==> src/rtl/ncc_sequencer.sv <==
// NCC grid sequencer: loads 64 descriptor words into the 16x16 PE grid,
// then streams one window of pixels through it, driving the shared
// window/accumulator load strobes and flagging valid column sums.
module ncc_sequencer #(
    parameter int ROWS       = 16,
    parameter int COL_GROUPS = 4,
    parameter int COLS       = 16,
    parameter int WIN_PIXELS = 640
) (
    input  logic                              clk,
    input  logic                              rst,
    input  logic                              start,
    input  logic                              abort,
    input  logic                              desc_valid,
    output logic                              desc_ready,
    output logic                              desc_load_en,
    output logic [$clog2(ROWS)-1:0]           desc_row_sel,
    output logic [$clog2(COL_GROUPS)-1:0]     desc_col_sel,
    input  logic                              win_valid,
    output logic                              win_ready,
    output logic                              load_win_reg,
    output logic                              load_acc_sum_reg,
    output logic [$clog2(WIN_PIXELS+1)-1:0]   win_count,
    output logic                              result_valid,
    output logic                              busy,
    output logic                              done
);

    localparam int RW = $clog2(ROWS);
    localparam int CW = $clog2(COL_GROUPS);
    localparam int WW = $clog2(WIN_PIXELS + 1);

    localparam logic [RW-1:0] ROW_LAST = RW'(ROWS - 1);
    localparam logic [CW-1:0] COL_LAST = CW'(COL_GROUPS - 1);
    localparam logic [WW-1:0] WIN_LAST = WW'(WIN_PIXELS - 1);
    localparam logic [WW-1:0] SUM_MIN  = WW'(COLS);

    typedef enum logic [1:0] {
        IDLE       = 2'd0,
        DESC_LOAD  = 2'd1,
        WIN_STREAM = 2'd2,
        DONE_ST    = 2'd3
    } state_t;

    state_t        state;
    logic [RW-1:0] row_cnt;
    logic [CW-1:0] col_cnt;
    logic [WW-1:0] win_cnt;
    logic          sum_valid;
    logic [WW-1:0] win_next;

    // Abort kills any handshake in its own cycle, so readiness is gated by it.
    assign desc_ready       = (state == DESC_LOAD) & ~abort;
    assign win_ready        = (state == WIN_STREAM) & ~abort;
    assign desc_load_en     = desc_valid & desc_ready;
    assign load_win_reg     = win_valid & win_ready;
    assign load_acc_sum_reg = win_valid & win_ready;
    assign desc_row_sel     = row_cnt;
    assign desc_col_sel     = col_cnt;
    assign win_count        = win_cnt;
    assign result_valid     = sum_valid;
    assign busy             = (state != IDLE);
    assign done             = (state == DONE_ST) & ~abort;
    assign win_next         = win_cnt + WW'(1);

    // Pass FSM with descriptor/window counters and the registered sum flag.
    always_ff @(posedge clk or posedge rst) begin
        if (rst) begin
            state     <= IDLE;
            row_cnt   <= '0;
            col_cnt   <= '0;
            win_cnt   <= '0;
            sum_valid <= 1'b0;
        end else if (abort) begin
            state     <= IDLE;
            row_cnt   <= '0;
            col_cnt   <= '0;
            win_cnt   <= '0;
            sum_valid <= 1'b0;
        end else begin
            case (state)
                IDLE: begin
                    sum_valid <= 1'b0;
                    if (start) begin
                        state   <= DESC_LOAD;
                        row_cnt <= '0;
                        col_cnt <= '0;
                        win_cnt <= '0;
                    end
                end
                DESC_LOAD: begin
                    sum_valid <= 1'b0;
                    if (desc_valid) begin
                        if (col_cnt == COL_LAST) begin
                            col_cnt <= '0;
                            if (row_cnt == ROW_LAST) begin
                                // 64th word: counters land back at (0,0)
                                row_cnt <= '0;
                                state   <= WIN_STREAM;
                            end else begin
                                row_cnt <= row_cnt + RW'(1);
                            end
                        end else begin
                            col_cnt <= col_cnt + CW'(1);
                        end
                    end
                end
                WIN_STREAM: begin
                    if (win_valid) begin
                        win_cnt   <= win_next;
                        // Column sums are meaningful once the chain has filled
                        sum_valid <= (win_next >= SUM_MIN);
                        if (win_cnt == WIN_LAST)
                            state <= DONE_ST;
                    end else begin
                        sum_valid <= 1'b0;
                    end
                end
                DONE_ST: begin
                    sum_valid <= 1'b0;
                    state     <= IDLE;
                end
                default: begin
                    sum_valid <= 1'b0;
                    state     <= IDLE;
                end
            endcase
        end
    end

endmodule
==> config.mk <==
export PLATFORM = ihp-sg13g2
export DESIGN_NAME = ncc_sequencer
export DESIGN_NICKNAME = d
export VERILOG_FILES = /design/src/rtl/ncc_sequencer.sv
export SDC_FILE = /design/constraint.sdc
export NUM_CORES = 1
export LEC_CHECK = 0
export ABC_AREA = 0
export BUFFER_PORTS_ARGS = -buffer_cell sg13g2_buf_4
export CORE_MARGIN = 17
export CORE_UTILIZATION = 45
export DETAILED_ROUTE_END_ITERATION = 8
export PLACE_DENSITY_LB_ADDON = 0.25
export REMOVE_ABC_BUFFERS = 1
export SLEW_MARGIN = 40
export SYNTH_ARGS = -nofsm -noshare
export SYNTH_HDL_FRONTEND = slang
export SYNTH_SLANG_ARGS = --single-unit
==> constraint.sdc <==
create_clock -name clk -period 1.4 [get_ports clk]
set_clock_uncertainty 0.05 [all_clocks]
set_input_delay 0.14 -clock clk [delete_from_list [all_inputs] [get_ports clk]]
set_output_delay 0.14 -clock clk [all_outputs]
set_load 0.005 [all_outputs]
==> results of run 1 <==
==> worst max-delay path, stage by stage, from the launching register on <==
cell and delay [ns]:
dfrbpq_1 0.26, and4_2 0.25, nand4_1 0.29, a21o_1 0.19
a21o_1 0.11
==> per-stage QoR <==
stage	setup slack (ns)	total power (uW)	util (%)	instance area, um2
6_report	0.142	1210	58.6	2530
5_1_grt	0.0252	1260	58.6	2530
4_1_cts	0.139	1220	58.6	2530
3_5_place_dp	0.174	1030	57.4	2480
3_3_place_gp	0.231	1020	57.4	2480
2_1_floorplan	0.254	925	-	2000
==> metal layers <==
layer / track usage, % / wire length (um) / vias to the layer above / share of wire (%)
Metal5: 0 / 0 / - / 0
Metal4: 0 / 124 / 0 / 2.9
Metal3: 9.22 / 1830 / 28 / 43
Metal2: 15.7 / 2310 / 485 / 54
Metal1: - / - / 566 / -
==> sequential cells by signal (all words and copies together) (netlist names) <==
name,count
desc_col_sel,2
desc_row_sel,4
result_valid,1
state,2
win_count,10
==> how the worst min path moves through the flow <==
stage / slack (ns) / end / depth (start not counted) / start
after floorplan: 0.14 / desc_col_sel[1] / 1 / abort
after detailed placement: 0.29 / desc_row_sel[1] / 2 / desc_row_sel[1]
after global routing: 0.14 / state[0] / 3 / abort
after CTS: 0.15 / state[0] / 3 / abort
final: 0.16 / state[0] / 3 / abort
after global placement: 0.28 / desc_row_sel[1] / 2 / desc_row_sel[1]
==> cells in the final DEF (no fill, tap or decap) <==
| master | count |
|---|---|
| nor2_1 | 7 |
| nand2b_1 | 5 |
| buf_1 | 8 |
| buf_2 | 5 |
| and2_1 | 3 |
| nand3_1 | 8 |
| inv_2 | 1 |
| nand4_1 | 5 |
| or2_1 | 2 |
| mux2_1 | 5 |
| and4_2 | 1 |
| nor2b_1 | 1 |
| or4_2 | 1 |
| o21ai_1 | 14 |
| inv_1 | 14 |
| a221oi_1 | 1 |
| nor4_1 | 2 |
| nor3_1 | 8 |
| or3_1 | 1 |
| a22oi_1 | 2 |
| nand2_1 | 9 |
| nand3b_1 | 2 |
| and3_1 | 4 |
| a21oi_1 | 7 |
| buf_4 | 29 |
| dfrbpq_1 | 19 |
| a21o_1 | 9 |
==> final cells by class <==
class                           count  area share (%)
Multi-Input combinational cell     97            39.2
Sequential cell                    19            36.8
Timing Repair Buffer               37            18.9
Inverter                           14            3.08
Clock buffer                        5            1.79
Clock inverter                      1           0.215
==> where the power goes <==
part           total, uW  switching (uW)  internal [uW]
Clock                194             120           73.3
Combinational        213             107            106
Sequential           805            27.1            778
==> cell families after synthesis <==
group	count (synthesis)
mux	5
flops	19
buf+inv	19
simple gates	59
compound gates	33
==> flow_summary.yaml, run 1 <==
run_status:
  status: "finished clean"
yosys:
  synthDistinctLibCells: 27
  synth_comb_area_leader: "simple AND/OR/NAND/NOR gates"
  synth_compound_area_share_pct: 16.6
  synth-xor-area-share_pct: 0
  synth_area_per_cell_um2: 15.2
  synth_seq_area_share_pct: 45.4
  yosysMostFrequentCell: "dfrbpq_1"
  ys.flop_type: "dfrbpq_1"
  yosysTopAreaCellShare_pct: 45.4
  synthCells: 135
  synth_seq_cells: 19
  synth_commonest_cells: "dfrbpq_1, o21ai_1, inv_1"
  synth_area_um2: 2050
  ys_warn_count: 1
  yosys.area.top_type: "dfrbpq_1"
  synth.area.mux_share_pct: 4.42
  yosys-top-cells-area: "dfrbpq_1, o21ai_1, a21o_1"
  synth-simple-area-share_pct: 27.2
route:
  drtPass1Iterations: 4
  drc: 0
  drtIter0Drc: 84
  num_vias: 1079
  ant_nets: 0
  vias_per_cell: 6.24
  wl_per_cell_um: 24.6
  routed_wl_um: 4260
global_route:
  first_global_vias: 1084
  grt_first_pass_wirelength_um: 6900
  grt.total_usage_pct: 6.01
  grt_overflow_total: 0
  antenna_found_initial: 0
  grt_max_degree: 9
clock_network:
  cts_resized: 0
  hold_buffers: 0
  cts_sinks: 19
  clock_path_buffers: 2
  cts-root-buf: "buf_2"
  path_clk_slew_ns: 0.06
  clock_latency_ns: 0.20
  htreeDepth: 2
  cts_tree: "done"
  post-cts-setup-buffers: 0
  cts_buffers: 5
worst_setup_path:
  crit_end: "win_count[7]"
  crit_required_ns: 1.44
  r2r_slack_ns: 0.14
  worst-setup-path-type: "flop to flop"
  reg2reg_from: "win_count[3]"
  startpoint: "win_count[3]"
  reg2regPathDepth: 4
  cp.arrival_ns: 1.29
  cp_max_fo: 6
  worstSetupStartpointType: "flop"
  r2r_end: "win_count[7]"
  cp-end-kind: "flop"
timing:
  holdWs_ns: 0.163
  fmax_mhz: 795
  hold_violations: 0
  drv_fanout: 0
  rsz0062_at_grt: "no"
  setup_viol: 0
  period_minus_slack_ns: 1.26
  maxSlewViolCount: 0
  tns_ns: 0
  slew_headroom_pct: 84.7
  worst_pin_slew_ns: 0.383
  period_share_pct: 89.8
die:
  taps: 0
  io_pins: 30
  core-area_um2: 4320
  die_w_um: 102
  die_y_um: 102
  start_util_pct: 47.5
  fp-row-count: 17
  dieArea_um2: 10300
final_layout:
  fillers: 254
  drive_gt1_share_pct: 21.4
  layout.area.seq_um2: 931
  multiInputGateArea_um2: 991
  final_cells: 173
  fin_nets: 180
  antenna_cells: 0
  area_growth_pct: 23.3
place:
  place_congestion: 0.474
  dpl.hpwl_um: 3330
  dp_cells: 167
  place.port_buffers: 29
flow_run:
  max_cap_violations: 0
power_and_ir_drop:
  power.density_nw_per_um2: 479
  irDropWorstVdd_v: 0.00270
  p_leak_uw: 0.124
worst_hold_path:
  hold_path.class: "input port to flop"
Note: power is estimated with default switching activity, not from simulation.
==> run 2: changes to the inputs <==
--- a/config.mk
+++ b/config.mk
@@ -7,8 +7,10 @@
 export LEC_CHECK = 0
 export ABC_AREA = 0
 export BUFFER_PORTS_ARGS = -buffer_cell sg13g2_buf_4
+export CELL_PAD_IN_SITES_DETAIL_PLACEMENT = 1
+export CELL_PAD_IN_SITES_GLOBAL_PLACEMENT = 2
 export CORE_MARGIN = 17
-export CORE_UTILIZATION = 45
+export CORE_UTILIZATION = 34
 export DETAILED_ROUTE_END_ITERATION = 8
 export PLACE_DENSITY_LB_ADDON = 0.25
 export REMOVE_ABC_BUFFERS = 1
==> run 2 against run 1 <==
Against the previous run: wire length up 7.7%; sequential power about the same; setup slack worse by 0.0024 ns.
==> flow_summary.yaml, run 2 (synthesis results as in run 1) <==
worst_setup_path:
  worstSetupStartpointType: "flop"
  crit_buf_inv: 0
  crit_family: "simple AND/OR/NAND/NOR gates"
  cp_slowest_cell: "nand4_1"
  cp_max_fo: 8
  crit_required_ns: 1.42
  cp_slowest_stage_delay_ns: 0.29
  cp-end-kind: "flop"
  worst-setup-path-type: "flop to flop"
  cp.arrival_ns: 1.28
  crit_top_cell: "a21o_1"
  crit_chain: "and4_2 > nand4_1 > a21o_1 > a21o_1"
final_layout:
  area_growth_pct: 26.0
  fillers: 425
  fin_nets: 184
  final_common_cell: "buf_4"
  drive_gt1_share_pct: 20.9
  layout.area.seq_um2: 931
  final_cell_mix: "buf_4, dfrbpq_1, inv_1, o21ai_1, buf_1"
  largest_register_ffs: 10
  multiInputGateArea_um2: 991
  antenna_cells: 0
route:
  drtPass1Iterations: 4
  num_vias: 1075
  ant_nets: 0
  routed_wl_um: 4590
  drc: 0
  wl_per_cell_um: 25.9
  drtIter0Drc: 69
  vias_per_cell: 6.07
timing:
  hold_violations: 0
  worst_pin_slew_ns: 0.288
  tns_ns: 0
  setup_viol: 0
  period_minus_slack_ns: 1.26
  slew_headroom_pct: 88.5
  period_share_pct: 90.0
  fmax_mhz: 793
  maxSlewViolCount: 0
  drv_fanout: 0
  rsz0062_at_grt: "no"
die:
  core-area_um2: 5840
  dieArea_um2: 12500
  taps: 0
  die_w_um: 112
  start_util_pct: 35.1
  fp-row-count: 20
  die_y_um: 112
  io_pins: 30
global_route:
  antenna_found_initial: 0
  grt_overflow_total: 0
  first_global_vias: 1144
  grt.total_usage_pct: 5.47
  grt_first_pass_wirelength_um: 7500
  grt_max_degree: 9
power_and_ir_drop:
  p_leak_uw: 0.200
  irDropWorstVdd_v: 0.00306
  finalPower_uw: 1280
  power.density_nw_per_um2: 496
clock_network:
  clock_latency_ns: 0.19
  path_clk_slew_ns: 0.04
  clock_path_buffers: 2
  cts_tree: "done"
  htreeDepth: 2
  cts_buffers: 5
  cts_sinks: 19
  cts-root-buf: "buf_4"
place:
  dpl.hpwl_um: 3620
  place_congestion: 0.476
  place.port_buffers: 29
run_status:
  status: "finished clean"
worst_hold_path:
  hold_path.class: "input port to flop"
flow_run:
  max_cap_violations: 0
## run 2: what timing repair did
action	in CTS	in global routing
gates resized for setup	0	0
setup endpoints to repair	0	2
hold buffers	0	0
setup buffers	0	2
## run 2: layout make-up
| type | count | share of cell area (%) |
|---|---|---|
| clock buffer | 5 | 2.81 |
| clock inverter | 1 | 0.211 |
| inverter | 14 | 3.02 |
| multi-input combinational | 97 | 38.3 |
| sequential | 19 | 36.0 |
| timing repair buffer | 41 | 19.6 |
## run 2: final timing paths
check / startpoint / endpoint / slack (ns) / cells past startpoint
worst max-delay path: win_count[0] / win_count[7] / 0.14 / 4
min in group asynchronous: rst / state[0] / 0.24 / 2
worst min-delay path: abort / state[0] / 0.17 / 3
worst max register to register: win_count[0] / win_count[7] / 0.14 / 4
worst min register to register: desc_col_sel[1] / desc_col_sel[1] / 0.29 / 2
max in group asynchronous: rst / win_count[9] / 0.72 / 3
## run 2: per-stage QoR
step	util (%)	setup slack (ns)	hold slack, ns	cells	cell area (um2)
3_3_place_gp	42.7	0.220	0.274	169	2490
3_5_place_dp	42.7	0.157	0.281	169	2490
2_1_floorplan	-	0.254	0.143	130	2000
6_report	44.3	0.140	0.171	177	2590
5_1_grt	44.3	0.0254	0.179	177	2590
4_1_cts	44.0	0.0749	0.168	175	2570
## run 2: tightest hold or removal path: cells and delay by family
family / cells / cell delay (ns)
simple gates: 1 / 0.05
buf+inv: 1 / 0.08
compound gates: 1 / 0.10
## run 2: report_power, final
| group | total (uW) | switching [uW] | internal [uW] |
|---|---|---|---|
| logic | 220 | 111 | 109 |
| registers | 805 | 23.2 | 782 |
| clock network | 258 | 124 | 133 |
| total | 1280 | 258 | 1020 |
## run 2: routing by layer
layer | wire length, um | global-route usage (%)
Metal5 | 0 | 0
Metal3 | 1830 | 8.01
Metal2 | 2720 | 14.7
Metal4 | 42 | 0
==> run 3: changes to the inputs <==
--- a/config.mk
+++ b/config.mk
@@ -7,10 +7,10 @@
 export LEC_CHECK = 0
 export ABC_AREA = 0
 export BUFFER_PORTS_ARGS = -buffer_cell sg13g2_buf_4
-export CELL_PAD_IN_SITES_DETAIL_PLACEMENT = 1
-export CELL_PAD_IN_SITES_GLOBAL_PLACEMENT = 2
+export CELL_PAD_IN_SITES_DETAIL_PLACEMENT = 0
+export CELL_PAD_IN_SITES_GLOBAL_PLACEMENT = 1
 export CORE_MARGIN = 17
-export CORE_UTILIZATION = 34
+export CORE_UTILIZATION = 41
 export DETAILED_ROUTE_END_ITERATION = 8
 export PLACE_DENSITY_LB_ADDON = 0.25
 export REMOVE_ABC_BUFFERS = 1
==> run 3 against run 2 <==
Against the previous run: global-route usage rose by 0.40 points; clock power decreased by 2%; first-iteration DRC count fell by 10%; via count rose by 4.4%; largest cell class unchanged; utilization grew 9.8 points; combinational power is 2% lower; critical path type unchanged; largest power group unchanged; fmax rose by 1.5%; die area fell by 12%; setup slack better by 0.018 ns; critical path depth unchanged; total power fell by 0.23%; non-clock buffer count decreased by 1.
==> flow_summary.yaml, run 3 (synthesis results as in run 1) <==
die:
  die_y_um: 105
  fp-row-count: 18
  die_w_um: 105
  start_util_pct: 43.0
  dieArea_um2: 11000
  core-area_um2: 4770
  io_pins: 30
  taps: 0
route:
  ant_nets: 0
  wl_per_cell_um: 24.7
  drtIter0Drc: 62
  drtPass1Iterations: 4
  vias_per_cell: 6.38
  routed_wl_um: 4350
  drc: 0
  num_vias: 1122
clock_network:
  post-cts-setup-buffers: 0
  clock_path_buffers: 2
  path_clk_slew_ns: 0.04
  cts_tree: "done"
  htreeDepth: 2
  cts_resized: 0
  cts_sinks: 19
  hold_buffers: 0
  cts_buffers: 5
  clock_latency_ns: 0.19
  cts-root-buf: "buf_4"
final_layout:
  final_cell_mix: "buf_4, dfrbpq_1, inv_1, o21ai_1, buf_1"
  final_common_cell: "buf_4"
  area_growth_pct: 25.6
  antenna_cells: 0
  drive_gt1_share_pct: 21.0
  fin_nets: 183
  largest_register_ffs: 10
  final_cells: 176
timing:
  setup_ws_ns: 0.158
  fmax_mhz: 805
  setup_viol: 0
  period_share_pct: 88.7
  drv_fanout: 0
  period_minus_slack_ns: 1.24
  maxSlewViolCount: 0
  worst_pin_slew_ns: 0.298
  tns_ns: 0
  hold_violations: 0
  rsz0062_at_grt: "no"
  slew_headroom_pct: 88.1
worst_setup_path:
  crit_chain: "and4_2 > nand4_1 > o21ai_1 > a21o_1"
  reg2reg_from: "win_count[0]"
  cp_slowest_cell: "nand4_1"
  cp.arrival_ns: 1.26
  reg2regPathDepth: 4
  worst-setup-path-type: "flop to flop"
  crit_required_ns: 1.42
  worstSetupStartpointType: "flop"
  crit_family: "simple AND/OR/NAND/NOR gates"
  crit_buf_inv: 0
  cp_max_fo: 8
  cp-end-kind: "flop"
  r2r_end: "state[0]"
  cp_slowest_stage_delay_ns: 0.28
  r2r_slack_ns: 0.16
worst_hold_path:
  min_from: "abort"
  min_to: "state[0]"
  min_delay_path_depth: 3
  hold_path.class: "input port to flop"
place:
  place_congestion: 0.486
  dpl.hpwl_um: 3390
  dp_cells: 170
  place_ws_ns: 0.172
  place.port_buffers: 29
power_and_ir_drop:
  p_leak_uw: 0.150
  power.density_nw_per_um2: 496
  irDropWorstVdd_v: 0.00354
  finalPower_uw: 1280
global_route:
  grt_overflow_total: 0
  first_global_vias: 1073
  grt.total_usage_pct: 5.87
  grt_max_degree: 9
  antenna_found_initial: 0
  grt_first_pass_wirelength_um: 6870
flow_run:
  max_cap_violations: 0
run_status:
  status: "finished clean"
run 3: cell count changes in the layout (fill, tap and decap cells not counted):
cell	before	now
buf_1	12	11
run 3: worst max path at each step:
stage                 start            to  slack, ns  cells past startpoint
3_3_place_gp   win_count[0]  win_count[7]       0.23                      4
4_1_cts        win_count[0]      state[0]       0.17                      4
6_report       win_count[0]      state[0]       0.16                      4
3_5_place_dp   win_count[0]      state[0]       0.17                      4
5_1_grt        win_count[0]      state[0]       0.05                      4
2_1_floorplan      state[0]  win_count[7]       0.25                      5
run 3: area by class of cell:
type                    count  area (um2)
repair buffers             40         501
inverters                  14        78.0
fillers                   282        2190
clock buffers               5        72.6
multi-input cells          97         991
flip-flops and latches     19         931
clock inverters             1        5.44
run 3: stage by stage:
| step | hold slack (ns) | util [%] | cell area [um2] |
|---|---|---|---|
| floorplan | 0.143 | - | 2000 |
| global placement | 0.271 | 52.4 | 2500 |
| detailed placement | 0.288 | 52.4 | 2500 |
| CTS | 0.165 | 54.1 | 2580 |
| global route | 0.178 | 54.1 | 2580 |
| finish | 0.173 | 54.1 | 2580 |
run 3: metal layers:
| layer | up-vias | wire length, um | track usage, % |
|---|---|---|---|
| Metal1 | 583 | - | - |
| Metal2 | 505 | 2470 | 16.1 |
| Metal3 | 34 | 1780 | 8.35 |
| Metal4 | 0 | 102 | 0 |
| Metal5 | - | 0 | 0 |
run 3: worst reg2reg max path: stages (launching register included):
cell and delay (ns):
dfrbpq_1 0.25, and4_2 0.24, nand4_1 0.28, o21ai_1 0.17, a21o_1 0.13
run 3: power by group:
part / switching (uW) / internal, uW / total, uW
clock network: 121 / 133 / 254
logic: 108 / 108 / 215
registers: 28.4 / 782 / 811
